File: config.mk
export PLATFORM = ihp-sg13g2
export DESIGN_NAME = fetch_pc_unit_flat
export DESIGN_NICKNAME = d
export VERILOG_FILES = /design/src/rtl/fetch_pc_if.sv /design/src/rtl/fetch_pc_unit.sv /design/src/flat_wrapper.sv
export SDC_FILE = /design/constraint.sdc
export NUM_CORES = 1
export LEC_CHECK = 0
export BUFFER_PORTS_ARGS = -buffer_cell sg13g2_buf_2
export CAP_MARGIN = 20
export CORE_ASPECT_RATIO = 0.8
export CORE_MARGIN = 20
export CORE_UTILIZATION = 29
export DETAILED_ROUTE_END_ITERATION = 6
export GPL_ROUTABILITY_DRIVEN = 0
export HOLD_SLACK_MARGIN = 0.15
export PLACE_DENSITY = 0.51
export SETUP_SLACK_MARGIN = 0.5
export SYNTH_ARGS = -nofsm -noshare
export SYNTH_HDL_FRONTEND = slang
export SYNTH_SLANG_ARGS = --single-unit
export TNS_END_PERCENT = 1
File: constraint.sdc
create_clock -name clk -period 3 [get_ports clk]
set_clock_uncertainty 0.15 [all_clocks]
set_input_delay 0.3 -clock clk [delete_from_list [all_inputs] [get_ports clk]]
set_output_delay 0.3 -clock clk [all_outputs]
set_load 0.01 [all_outputs]
File: src/rtl/fetch_pc_if.sv
// fetch_pc_if: fetch PC unit redirect/RAS request bundle and PC/status outputs
// master drives the i_* requests and observes o_*; slave is the PC unit side.
interface fetch_pc_if #(
  parameter int ADDR_WIDTH = 32,
  parameter int RAS_DEPTH  = 4
);
  logic                        i_freeze;
  logic                        i_flush_valid;
  logic [ADDR_WIDTH-1:0]       i_flush_target;
  logic                        i_branch_valid;
  logic [ADDR_WIDTH-1:0]       i_branch_target;
  logic                        i_call_push;
  logic                        i_ret_pop;
  logic [ADDR_WIDTH-1:0]       o_pc;
  logic                        o_pc_redirected;
  logic                        o_pending_valid;
  logic [$clog2(RAS_DEPTH):0]  o_ras_count;
  logic                        o_ras_underflow;
  modport master (
    output i_freeze, i_flush_valid, i_flush_target, i_branch_valid, i_branch_target, i_call_push, i_ret_pop,
    input  o_pc, o_pc_redirected, o_pending_valid, o_ras_count, o_ras_underflow
  );
  modport slave (
    input  i_freeze, i_flush_valid, i_flush_target, i_branch_valid, i_branch_target, i_call_push, i_ret_pop,
    output o_pc, o_pc_redirected, o_pending_valid, o_ras_count, o_ras_underflow
  );
endinterface

File: src/rtl/fetch_pc_unit.sv
// fetch_pc_unit: fetch-stage PC with prioritised redirects, freeze capture and a circular RAS
// Ports: clk, reset (async, active-high), bus (fetch_pc_if.slave: redirect/RAS requests in, PC/status out).
module fetch_pc_unit #(
  parameter int                    ADDR_WIDTH   = 32,
  parameter logic [ADDR_WIDTH-1:0] RESET_VECTOR = '0,
  parameter int                    INC          = 4,
  parameter int                    RAS_DEPTH    = 4
) (
  input logic       clk,
  input logic       reset,
  fetch_pc_if.slave bus
);
  localparam int PW = $clog2(RAS_DEPTH);
  logic [ADDR_WIDTH-1:0] r_pc, r_pend_tgt, w_seq, w_next;
  logic [ADDR_WIDTH-1:0] r_ras [RAS_DEPTH];
  logic [PW-1:0]         r_ptr, w_ptr_up;
  logic [PW:0]           r_cnt;
  logic r_red, r_pend, r_pend_flush, r_under;
  logic w_run, w_br, w_pop, w_under, w_push;
  // w_run: normal cycle, no flush and no captured redirect being consumed
  always_comb begin
    w_seq    = r_pc + ADDR_WIDTH'(INC);
    w_ptr_up = r_ptr + 1'b1;
    w_run    = !bus.i_freeze && !bus.i_flush_valid && !r_pend;
    w_br     = w_run && bus.i_branch_valid;
    w_pop    = w_run && !bus.i_branch_valid && bus.i_ret_pop && r_cnt != '0;
    w_under  = w_run && !bus.i_branch_valid && bus.i_ret_pop && r_cnt == '0;
    w_push   = w_run && bus.i_call_push;
    w_next   = bus.i_flush_valid ? bus.i_flush_target :
               r_pend            ? r_pend_tgt :
               w_br              ? bus.i_branch_target :
               w_pop             ? r_ras[r_ptr] : w_seq;
  end
  always_ff @(posedge clk or posedge reset) begin
    if (reset) begin
      r_pc         <= RESET_VECTOR;
      r_red        <= 1'b0;
      r_pend       <= 1'b0;
      r_pend_flush <= 1'b0;
      r_pend_tgt   <= '0;
      r_under      <= 1'b0;
      r_ptr        <= '0;
      r_cnt        <= '0;
    end else if (bus.i_freeze) begin
      r_under <= 1'b0;
      if (bus.i_flush_valid) begin
        r_pend       <= 1'b1;
        r_pend_flush <= 1'b1;
        r_pend_tgt   <= bus.i_flush_target;
      end else if (bus.i_branch_valid && !(r_pend && r_pend_flush)) begin
        r_pend       <= 1'b1;
        r_pend_flush <= 1'b0;
        r_pend_tgt   <= bus.i_branch_target;
      end
    end else begin
      r_pc         <= w_next;
      r_red        <= bus.i_flush_valid || r_pend || w_br || w_pop;
      r_pend       <= 1'b0;
      r_pend_flush <= 1'b0;
      r_under      <= w_under;
      r_ptr        <= (w_push && !w_pop) ? w_ptr_up : (w_pop && !w_push) ? r_ptr - 1'b1 : r_ptr;
      r_cnt        <= (w_push && !w_pop) ? ((r_cnt == (PW+1)'(RAS_DEPTH)) ? r_cnt : r_cnt + 1'b1) :
                      (w_pop && !w_push) ? r_cnt - 1'b1 : r_cnt;
    end
  end
  // push+pop replaces the old top in place; a plain push goes one above it
  always_ff @(posedge clk) begin
    if (w_push) r_ras[w_pop ? r_ptr : w_ptr_up] <= w_seq;
  end
  assign bus.o_pc            = r_pc;
  assign bus.o_pc_redirected = r_red;
  assign bus.o_pending_valid = r_pend;
  assign bus.o_ras_count     = r_cnt;
  assign bus.o_ras_underflow = r_under;
endmodule

File: src/flat_wrapper.sv
// flat-port wrapper written by rule: the top's interface ports become plain ports
module fetch_pc_unit_flat 
#(
  parameter int                    ADDR_WIDTH   = 32,
  parameter logic [ADDR_WIDTH-1:0] RESET_VECTOR = '0,
  parameter int                    INC          = 4,
  parameter int                    RAS_DEPTH    = 4
)
  (clk, reset, bus_i_freeze, bus_i_flush_valid, bus_i_flush_target, bus_i_branch_valid, bus_i_branch_target, bus_i_call_push, bus_i_ret_pop, bus_o_pc, bus_o_pc_redirected, bus_o_pending_valid, bus_o_ras_count, bus_o_ras_underflow);
  fetch_pc_if #(.ADDR_WIDTH(ADDR_WIDTH), .RAS_DEPTH(RAS_DEPTH)) bus_i ();
  input logic clk;
  input logic reset;
  input wire logic [$bits(bus_i.i_freeze)-1:0] bus_i_freeze;
  input wire logic [$bits(bus_i.i_flush_valid)-1:0] bus_i_flush_valid;
  input wire logic [$bits(bus_i.i_flush_target)-1:0] bus_i_flush_target;
  input wire logic [$bits(bus_i.i_branch_valid)-1:0] bus_i_branch_valid;
  input wire logic [$bits(bus_i.i_branch_target)-1:0] bus_i_branch_target;
  input wire logic [$bits(bus_i.i_call_push)-1:0] bus_i_call_push;
  input wire logic [$bits(bus_i.i_ret_pop)-1:0] bus_i_ret_pop;
  output wire logic [$bits(bus_i.o_pc)-1:0] bus_o_pc;
  output wire logic [$bits(bus_i.o_pc_redirected)-1:0] bus_o_pc_redirected;
  output wire logic [$bits(bus_i.o_pending_valid)-1:0] bus_o_pending_valid;
  output wire logic [$bits(bus_i.o_ras_count)-1:0] bus_o_ras_count;
  output wire logic [$bits(bus_i.o_ras_underflow)-1:0] bus_o_ras_underflow;
  assign bus_i.i_freeze = bus_i_freeze;
  assign bus_i.i_flush_valid = bus_i_flush_valid;
  assign bus_i.i_flush_target = bus_i_flush_target;
  assign bus_i.i_branch_valid = bus_i_branch_valid;
  assign bus_i.i_branch_target = bus_i_branch_target;
  assign bus_i.i_call_push = bus_i_call_push;
  assign bus_i.i_ret_pop = bus_i_ret_pop;
  assign bus_o_pc = bus_i.o_pc;
  assign bus_o_pc_redirected = bus_i.o_pc_redirected;
  assign bus_o_pending_valid = bus_i.o_pending_valid;
  assign bus_o_ras_count = bus_i.o_ras_count;
  assign bus_o_ras_underflow = bus_i.o_ras_underflow;
  fetch_pc_unit #(.ADDR_WIDTH(ADDR_WIDTH), .RESET_VECTOR(RESET_VECTOR), .INC(INC), .RAS_DEPTH(RAS_DEPTH)) u_core (.clk(clk), .reset(reset), .bus(bus_i));
endmodule
# --- Word level (Yosys, flattened, before mapping) ---
# Memories as Yosys holds them, arrays and structs flattened.
# Cells that the tools add are included.
totals:
  regBits: 73
  mem_bits_rw: 128
  word_cells: 68
  in_bits: 71
  mem_count: 1
memory_table:
  columns: ["name", "words", "width", "read_ports", "rd_ports_with_merged_regs", "write_ports", "line", "source"]
  rows:
  - ["u_core.r_ras", 4, 32, 1, 0, 1, "fetch_pc_unit.sv:15", "logic [ADDR_WIDTH-1:0] r_ras [RAS_DEPTH];"]
classes:
  reduce_logical: 29
  mux: 21
  n_eq_ne: 3
  addsub: 5
  bitwise_logic: 1
ops:
  columns: ["operator", "count"]
  rows:
  - ["$mux W32", 6]
  - ["$add A32 B3 Y32 const B", 1]
  - ["$logic_and A1 B1 Y1", 12]
  - ["$mux W1", 9]
  - ["$mux W3", 3]
  - ["$logic_not A1 Y1", 7]
  - ["$mux W2", 3]
  - ["$reduce_and A2 Y1", 2]
  - ["$reduce_bool A2 Y1", 2]
  - ["$add A3 B1 Y3 const B", 1]
  - ["$eq A3 B3 Y1 const B", 1]
  - ["$logic_not A3 Y1", 1]
  - ["$logic_or A1 B1 Y1", 3]
  - ["$ne A3 B1 Y1 const B", 1]
  - ["$reduce_and A3 Y1", 1]
  - ["$reduce_bool A3 Y1", 1]
  - ["$sub A3 B1 Y3 const B", 1]
  - ["$add A2 B1 Y2 const B", 1]
  - ["$ne A2 B2 Y1 const B", 1]
  - ["$sub A2 B1 Y2 const B", 1]
  - ["$not A1 Y1", 1]

# --- Logic depth before layout (Yosys ltp) ---
# Gate-level depths: netlist of the first run.
logic_depth:
  word_depth: 10
  depth_mapped: 10
  mapped_depth_nobuf: 5

# --- Worst setup path before layout of the first run ---
# No wires, ideal clock.
synth_timing:
  kind: "input -> register"
  from: "input port bus_i_freeze"
  to: "memory u_core.r_ras[3][30]"
  n_path_buf: 4
  arrival_time_ns: 1.471
  slack_ns: 1.256
  cell_stages: 9
  path_cell_list: "buf_8 -> nor4_2 -> and3_1 -> buf_8 -> xnor2_1 -> and3_1 -> buf_8 -> buf_8 -> mux2_1"
synth_via:
  elab_chain_len: 7
  word_cells_on_any_way: 10
  cone_classes: "mux: 3; reduce/logical: 7"
synth_rtl:
  columns: ["item", "line", "source"]
  rows:
  - ["start, declared", "flat_wrapper.sv:13", "input wire logic [$bits(bus_i.i_freeze)-1:0] bus_i_freeze;"]
  - ["$logic_not A1 Y1 *", "fetch_pc_unit.sv:24", "w_run = !bus.i_freeze && !bus.i_flush_valid && !r_pend;"]
  - ["$logic_and A1 B1 Y1 * (2 in a row)", "fetch_pc_unit.sv:24", null]
  - ["$logic_and A1 B1 Y1 (3 in a row)", "fetch_pc_unit.sv:26", "w_pop = w_run && !bus.i_branch_valid && bus.i_ret_pop && r_cnt != '0;"]
  - ["$mux W2", "fetch_pc_unit.sv:68", "if (w_push) r_ras[w_pop ? r_ptr : w_ptr_up] <= w_seq;"]
  - ["end, declared", "fetch_pc_unit.sv:15", null]
# Every way passes the cells marked *; elsewhere a longest branch is shown, timed or not.

# --- Final worst setup path of the first run ---
layout_timing:
  from: "register u_core.r_pend (netlist: u_core.bus.o_pending_valid)"
  to: "register u_core.r_pc[25] (netlist: u_core.bus.o_pc[25])"
layout_via:
  elab_chain_len: 9
  word_cells_on_any_way: 10
  cone_classes: "mux: 4; reduce/logical: 6"
layout_rtl:
  columns: ["item", "line", "source"]
  rows:
  - ["start, declared", "fetch_pc_unit.sv:18", "logic r_red, r_pend, r_pend_flush, r_under;"]
  - ["start signal, assigned", "fetch_pc_unit.sv:38", "r_pend <= 1'b0;"]
  - ["start signal, assigned", "fetch_pc_unit.sv:47", "r_pend <= 1'b1;"]
  - ["start signal, assigned", "fetch_pc_unit.sv:51", "r_pend <= 1'b1;"]
  - ["$logic_not A1 Y1", "fetch_pc_unit.sv:24", null]
  - ["$logic_and A1 B1 Y1", "fetch_pc_unit.sv:24", null]
  - ["$logic_and A1 B1 Y1 (3 in a row)", "fetch_pc_unit.sv:26", null]
  - ["$mux W32", "fetch_pc_unit.sv:32", "w_pop ? r_ras[r_ptr] : w_seq;"]
  - ["$mux W32", "fetch_pc_unit.sv:31", "w_br ? bus.i_branch_target :"]
  - ["$mux W32 *", "fetch_pc_unit.sv:30", "r_pend ? r_pend_tgt :"]
  - ["$mux W32 *", "fetch_pc_unit.sv:29", "w_next = bus.i_flush_valid ? bus.i_flush_target :"]
  - ["end signal, assigned", "fetch_pc_unit.sv:56", "r_pc <= w_next;"]
  - ["end, declared", "fetch_pc_unit.sv:14", "logic [ADDR_WIDTH-1:0] r_pc, r_pend_tgt, w_seq, w_next;"]
# Marked as above.
# A chain may end at the register's enable or synchronous reset.

==> reports/metrics.csv, run 1 <==
stage,metric,value,unit
setup_path,crit_chain,nor4_2 > buf_2 > and3_1 > buf_1 > buf_1 > buf_2 > buf_1 > a221oi_1 > a21oi_1 > dlygate4sd3_1,
global_route,antenna_found_initial,0,
sta,whs,0.151,ns
cts,cts_tree,done,
logic_synthesis,syn_area,0.0203,sq mm
setup_path,critPathMaxFanout,8,
setup_path,critical_path_class,reg2reg,
sta,tns,0,ns
global_route,grt_max_degree,9,
floorplanning,coreArea,0.0681,sq mm
global_route,grt_pass1_wl,70100,um
logic_synthesis,yosys-top-cells-count,"201 x dfrbpq_1, 159 x mux2_1, 69 x o21ai_1",
global_route,grt_pass1_vias,9352,
setup_path,worst_ep_required_time,2.98,ns
status,status,"complete, no violations",
sta,slew_viol_final,0,
placed_design,dp_hpwl,37500,um
setup_path,cpPeakStageDelay,0.38,ns
logic_synthesis,synth-seq-area-share,48.6,%
logic_synthesis,synth_area_per_cell,19.6,sq um
route,wl_per_cell,34.8,um
cts,clockRootBuffer,buf_16,
floorplanning,num_rows,61,
floorplanning,start_util,29.8,%
final_layout,diodes,0,
power_and_ir_drop,leakagePower,2890,nW
cts,htree_levels,2,
global_route,grt_usage,6.62,%
floorplanning,die_w,336,um
route,firstDrtPassIters,5,
final_layout,layout-drive-gt1-share,11.3,%
cts,cts-buffers-inserted,31,
setup_path,cp-start-kind,flop,
power_and_ir_drop,cellPowerDensity,404,mW/mm^2
route,drc,0,
job,drv_cap,0,
cts,clk_path_buf_depth,3,
global_route,gr-total-overflow,0,
logic_synthesis,synth_most_common_cell,dfrbpq_1,
final_layout,postLayoutCellArea,0.0243,sq mm
setup_path,cpMostUsedCell,buf_1,
final_layout,fin_nets,1433,
placed_design,port_buffers,108,
route,vias,8632,
route,viasPerCell,6.33,
sta,fmax,426,MHz
route,antenna_left,0,
logic_synthesis,ys.flop_type,dfrbpq_1,
worst_hold_path,holdCritPathClass,reg2reg,
logic_synthesis,netlist.area_leader.share,48.6,%
sta,grt_setup_unrepaired,no,
floorplanning,taps,0,
placed_design,place_area,0.0218,sq mm
sta,slew_headroom,81.6,%
logic_synthesis,ys.warnings.count,1,
floorplanning,dieArea,0.0928,sq mm
logic_synthesis,netlist.top_cell.by_area,dfrbpq_1,
cts,insertion_delay,0.25,ns
sta,min_period,2.35,ns
floorplanning,fp.dieH,276,um
final_layout,synthToLayoutAreaGrowth,19.8,%
setup_path,end_kind,flop,
sta,min_period_over_period,78.2,%
sta,hold_violations,0,
route,wl,47500,um
power_and_ir_drop,worst_ir_drop_vdd,5.95,mV
sta,setup_viol,0,
cts,clkTransAtPathRegs,0.03,ns
logic_synthesis,ys_ff_latch,201,
sta,drv_fanout,0,
route,drtIter0Drc,428,
setup_path,crit_arrival,2.33,ns
logic_synthesis,ys_top_cells_by_area,"dfrbpq_1 49%, mux2_1 14%, mux4_1 6.0%",
cts,cts_sinks,201,
setup_path,slowest_stage,dlygate4sd3_1,
logic_synthesis,syn_inst,1036,
floorplanning,io_pins,109,
logic_synthesis,synth_cell_types,35,
sta,tightest_slew,0.462,ns
what timing repair did:
item | in CTS | in global routing
setup buffers | 0 | 5
setup endpoints to repair | 0 | 6
endpoints found under the hold margin | 37 | 0
gates resized for setup | 0 | 1
hold buffers | 52 | 0
worst max-delay path: cells and delay by family (launching register included):
family	cells	cell delay [ns]
flip-flops	1	0.24
buffers and inverters	6	1.23
AO/OA/AOI/OAI	2	0.22
AND/OR/NAND/NOR	2	0.38
power by group:
group          internal (mW)  switching [mW]  total [mW]
registers               4.85           0.378        5.23
logic                   1.21           0.897        2.10
clock network           1.65           0.839        2.49
sequential cells by signal, indices dropped and copies added, names as in the netlist:
name / count
u_core.bus.o_pc_redirected: 1
u_core.r_ptr: 2
u_core.r_pend_flush: 1
u_core.bus.o_pc: 32
u_core.bus.o_pending_valid: 1
u_core.r_pend_tgt: 32
u_core.r_ras: 128
u_core.bus.o_ras_count: 3
u_core.bus.o_ras_underflow: 1
layout by cell type (no fill, tap or decap), drive strengths merged, types with 11 or more instances in the layout:
cell and count:
and2 15, a21oi 68, nand2 53, o21ai 69
buf 254, mux2 159, and3 11, nor2b 32
tiehi 128, dlygate4sd3 52, nand4 21, dfrbpq 201
a21o 18, nor2 47, xnor2 23, nand2b 24
and4 12, nand3 20, a221oi 27, mux4 32
inv 42
routing by layer:
metal,wire length (um),GRT usage (%),share of wire [%],vias up
Metal2,22900,14.9,48,4046
Metal1,-,-,-,4405
Metal3,23400,11.8,49,173
Metal4,1140,0,2.4,8
Metal5,12,0,0.025,-
cell families (layout without fill, tap and decap cells):
logic type      after synthesis  count (layout)  share of synthesized area [%]
compound gates              192             192                           9.78
xor+xnor                     32              32                           2.29
buf+inv                     147             348                           6.72
flops                       201             201                           48.6
mux                         191             191                           20.2
other cells                   1             128                         0.0358
simple gates                272             272                           12.4
through the flow:
stage	total power, mW	util (%)	instances	worst slack, ns
after CTS	9.88	35.6	1359	0.520
after global routing	10.2	35.7	1364	0.497
after detailed placement	7.32	32.1	1272	0.687
after floorplan	6.67	-	1163	1.07
final	9.82	35.7	1364	0.654
after global placement	7.31	32.1	1272	0.715
path summary, 6_finish.rpt:
kind / cells after the start / endpoint / slack [ns] / from
setup reg to reg: 10 / u_core.bus.o_pc[25] / 0.65 / u_core.bus.o_pending_valid
setup / recovery: 10 / u_core.bus.o_pc[25] / 0.65 / u_core.bus.o_pending_valid
max in group asynchronous: 4 / u_core.r_pend_tgt[17] / 1.82 / reset
min in group asynchronous: 2 / u_core.bus.o_pc[31] / 0.29 / reset
hold / removal: 2 / u_core.r_pend_tgt[11] / 0.15 / u_core.r_pend_tgt[11]
hold reg to reg: 2 / u_core.r_pend_tgt[11] / 0.15 / u_core.r_pend_tgt[11]
final cells by class:
type / instances / area, sq um
tie: 128 / 929
timing repair buffer: 272 / 2670
fill: 4255 / 43800
multi-input combinational: 687 / 9060
clock inverter: 1 / 5.44
clock buffer: 34 / 1540
inverter: 41 / 223
sequential: 201 / 9850
Power figures use the tool's default switching activity.
==> run 2: changes to the inputs <==
--- a/config.mk
+++ b/config.mk
@@ -13,7 +13,7 @@
 export DETAILED_ROUTE_END_ITERATION = 6
 export GPL_ROUTABILITY_DRIVEN = 0
 export HOLD_SLACK_MARGIN = 0.15
-export PLACE_DENSITY = 0.51
+export PLACE_DENSITY = 0.53
 export SETUP_SLACK_MARGIN = 0.5
 export SYNTH_ARGS = -nofsm -noshare
 export SYNTH_HDL_FRONTEND = slang
==> constraint.sdc (replaced) <==
create_clock -name clk -period 2.05 [get_ports clk]
set_clock_uncertainty 0.15 [all_clocks]
set_input_delay 0.205 -clock clk [delete_from_list [all_inputs] [get_ports clk]]
set_output_delay 0.205 -clock clk [all_outputs]
set_load 0.01 [all_outputs]
==> run 2 against run 1 <==
  * Global-route usage grew 0.11 points
  * Sequential power increased by 46%
  * First-iteration DRC count increased by 2.3%
  * Power rose by 48%
  * Worst hold slack improved by 0.0021 ns
  * Combinational power increased by 55%
  * Count of clock-buffer cells in the layout is the same
  * Critical endpoint is now u_core.bus.o_pc[20]
  * Largest power group unchanged
==> reports/metrics.csv, run 2 (synthesis results as in run 1) <==
stage,metric,value,unit,change
power_and_ir_drop,switchingPower,3.11,mW,+47%
cts,clockRootBuffer,buf_16,,
route,drtIter0Drc,438,,+2.3%
route,wl_per_cell,33.9,um,-2.7%
cts,clk_path_buf_depth,3,,unchanged
floorplanning,taps,0,,unchanged
power_and_ir_drop,internal_power,11.4,mW,+48%
setup_path,cpPeakStageDelay,0.39,ns,about the same
power_and_ir_drop,leakagePower,2840,nW,-1.9%
floorplanning,fp.dieH,276,um,unchanged
power_and_ir_drop,p_seq_share,52.5,%,-0.7 points
power_and_ir_drop,cellPowerDensity,568,mW/mm^2,+40%
sta,drv_fanout,0,,unchanged
setup_path,slowest_stage,dlygate4sd3_1,,
route,wl,49100,um,+3.2%
global_route,busiest_layer,Metal2,,
power_and_ir_drop,p_comb_share,22.5,%,+1.1 points
sta,min_period_over_period,78.0,%,
worst_hold_path,holdCritPathClass,reg2reg,,
sta,setup_viol,0,,unchanged
global_route,grt_util_metal3,12.4,%,+0.59 points
global_route,grt_max_degree,9,,unchanged
sta,fmax,625,MHz,
route,viasPerCell,6.16,,-2.7%
final_layout,nFillCells,4180,,-1.8%
status,status,"complete, no violations",,
final_layout,final_cell_mix,"191 x dfrbpq_1, 159 x mux2_1, 143 x buf_2",,
final_layout,postLayoutCellArea,0.0256,sq mm,+5.3%
setup_path,cpMostUsedCell,buf_1,,
setup_path,crit_chain,buf_2 > dlygate4sd3_1 > inv_1 > buf_1 > buf_1 > mux2_1 > o21ai_1 > a21oi_1,,
setup_path,end_kind,flop,,
setup_path,crit_arrival,1.57,ns,-0.76 ns
cts,htree_levels,2,,unchanged
global_route,antenna_found_initial,0,,unchanged
setup_path,worst_ep_required_time,2.03,ns,-0.95 ns
placed_design,port_buffers,108,,unchanged
global_route,grt_pass1_vias,9481,,+1.4%
final_layout,largest-register,u_core.r_ras,,
power_and_ir_drop,clkPwrFrac,25.0,%,-0.4 points
global_route,gr-total-overflow,0,,unchanged
floorplanning,num_rows,61,,unchanged
sta,min_period,1.60,ns,
cts,clkTransAtPathRegs,0.03,ns,about the same
power_and_ir_drop,worst_ir_drop_vdd,7.94,mV,+34%
floorplanning,coreArea,0.0681,sq mm,unchanged
sta,hold_violations,0,,unchanged
placed_design,place_area,0.0222,sq mm,+1.6%
route,vias,8910,,+3.2%
sta,grt_setup_unrepaired,yes,,
floorplanning,die_w,336,um,unchanged
route,drc,0,,unchanged
setup_path,critical_path_class,in2reg,,
setup_path,critPathMaxFanout,8,,unchanged
setup_path,r2r-end,u_core.r_ras[0][20],,
final_layout,final_util,37.6,%,+1.9 points
final_layout,largest_reg_flops,128,,unchanged
final_layout,fin_nets,1516,,+5.8%
setup_path,cp-start-kind,input port,,
setup_path,rrSetupSlack,0.47,ns,-0.18 ns
worst_hold_path,hold_path_depth,2,,unchanged
route,firstDrtPassIters,5,,unchanged
cts,cts_tree,done,,
cts,cts-buffers-inserted,31,,unchanged
sta,slew_viol_final,0,,unchanged
worst_hold_path,worstHoldStart,u_core.r_pend_tgt[23],,
global_route,grt_pass1_wl,71200,um,+1.6%
floorplanning,dieArea,0.0928,sq mm,unchanged
job,drv_cap,0,,unchanged
route,antenna_left,0,,unchanged
cts,insertion_delay,0.25,ns,about the same
final_layout,final_common_cell,dfrbpq_1,,
cts,cts_sinks,201,,unchanged
global_route,use_metal2,14.6,%,-0.35 points
floorplanning,start_util,29.8,%,unchanged
floorplanning,io_pins,109,,unchanged
setup_path,worst-r2r-cell-count,8,,-2
final_layout,diodes,0,,unchanged
worst_hold_path,hold_end,u_core.r_pend_tgt[23],,
final_layout,synthToLayoutAreaGrowth,26.1,%,
global_route,metal4_usage,0.105,%,+0.11 points
sta,slew_headroom,86.8,%,+5.2 points
global_route,grt_usage,6.73,%,+0.11 points
sta,tightest_slew,0.332,ns,-0.130 ns
placed_design,dp_hpwl,38400,um,+2.6%
sta,tns,0,ns,unchanged
final_layout,layout-drive-gt1-share,16.4,%,+5.1 points
setup_path,r2r-start,u_core.bus.o_pc[6],,
power_and_ir_drop,switching_share,21.4,%,-0.082 points
## run 2: cell types whose count changed in the layout (fill, tap and decap cells not counted), moves of 3 or more
| cell | change |
|---|---|
| inv_2 | +3 |
| buf_8 | +18 |
| dlygate4sd3_1 | +18 |
| buf_1 | +8 |
| buf_2 | +30 |
| nor4_2 | +5 |
| dfrbpq_2 | +10 |
| inv_1 | -3 |
| buf_4 | +9 |
| nor4_1 | -5 |
| dfrbpq_1 | -10 |
## run 2: worst max-delay path, delay by kind of cell
kind	cells	cell delay, ns
multiplexers	1	0.21
buffers and inverters	5	1.01
AO/OA/AOI/OAI	2	0.14
## run 2: area by class of cell
cell class / instances / area [sq um] / share of cell area, %
sequential: 201 / 9860 / 38.6
multi-input combinational: 687 / 9140 / 35.7
timing repair buffer: 355 / 3850 / 15.1
clock buffer: 34 / 1540 / 6.03
tie: 128 / 929 / 3.63
inverter: 41 / 229 / 0.894
clock inverter: 1 / 5.44 / 0.0213
## run 2: how the worst max path moves through the flow
stage                                    from             endpoint  slack, ns  cells past startpoint
after floorplan                  bus_i_freeze  u_core.r_ras[3][30]       0.40                      9
after global placement     u_core.bus.o_pc[2]  u_core.r_ras[2][15]       0.16                      5
after detailed placement    bus_i_flush_valid  u_core.bus.o_pc[29]       0.12                      8
after CTS                  u_core.bus.o_pc[5]  u_core.r_ras[0][20]       0.46                      9
after global routing      u_core.bus.o_pc[17]  u_core.r_ras[2][29]       0.39                      6
final                            bus_i_freeze  u_core.bus.o_pc[20]       0.45                      8
## run 2: timing repair
item / in CTS / in global routing
setup buffers: 25 / 13
pin swaps: 21 / 9
endpoints found under the hold margin: 70 / 0
endpoints found under the setup margin: 155 / 166
hold buffers: 70 / 0
gates resized for setup: 38 / 31
## run 2: stage by stage
| stage | hold slack, ns | worst slack [ns] | cells | total power, mW |
|---|---|---|---|---|
| after global placement | 0.141 | 0.162 | 1304 | 10.7 |
| after CTS | 0.154 | 0.455 | 1434 | 14.5 |
| final | 0.153 | 0.451 | 1447 | 14.5 |
| after detailed placement | 0.146 | 0.120 | 1304 | 10.7 |
| after floorplan | 0.129 | 0.401 | 1163 | 9.76 |
| after global routing | 0.167 | 0.393 | 1447 | 15.1 |
## run 2: per-layer routing
metal   share of wire (%)  wire length (um)
Metal3                 50             24700
Metal4                2.7              1330
Metal2                 47             23000
Metal5              0.041                20
## run 2: power by group through the flow
stage,Clock [mW],Combinational (mW),Sequential [mW]
2_1_floorplan,0,2.30,7.46
3_3_place_gp,0,3.07,7.65
3_5_place_dp,0,3.10,7.65
4_1_cts,3.66,3.26,7.62
5_1_grt,3.80,3.54,7.73
6_report,3.64,3.26,7.62
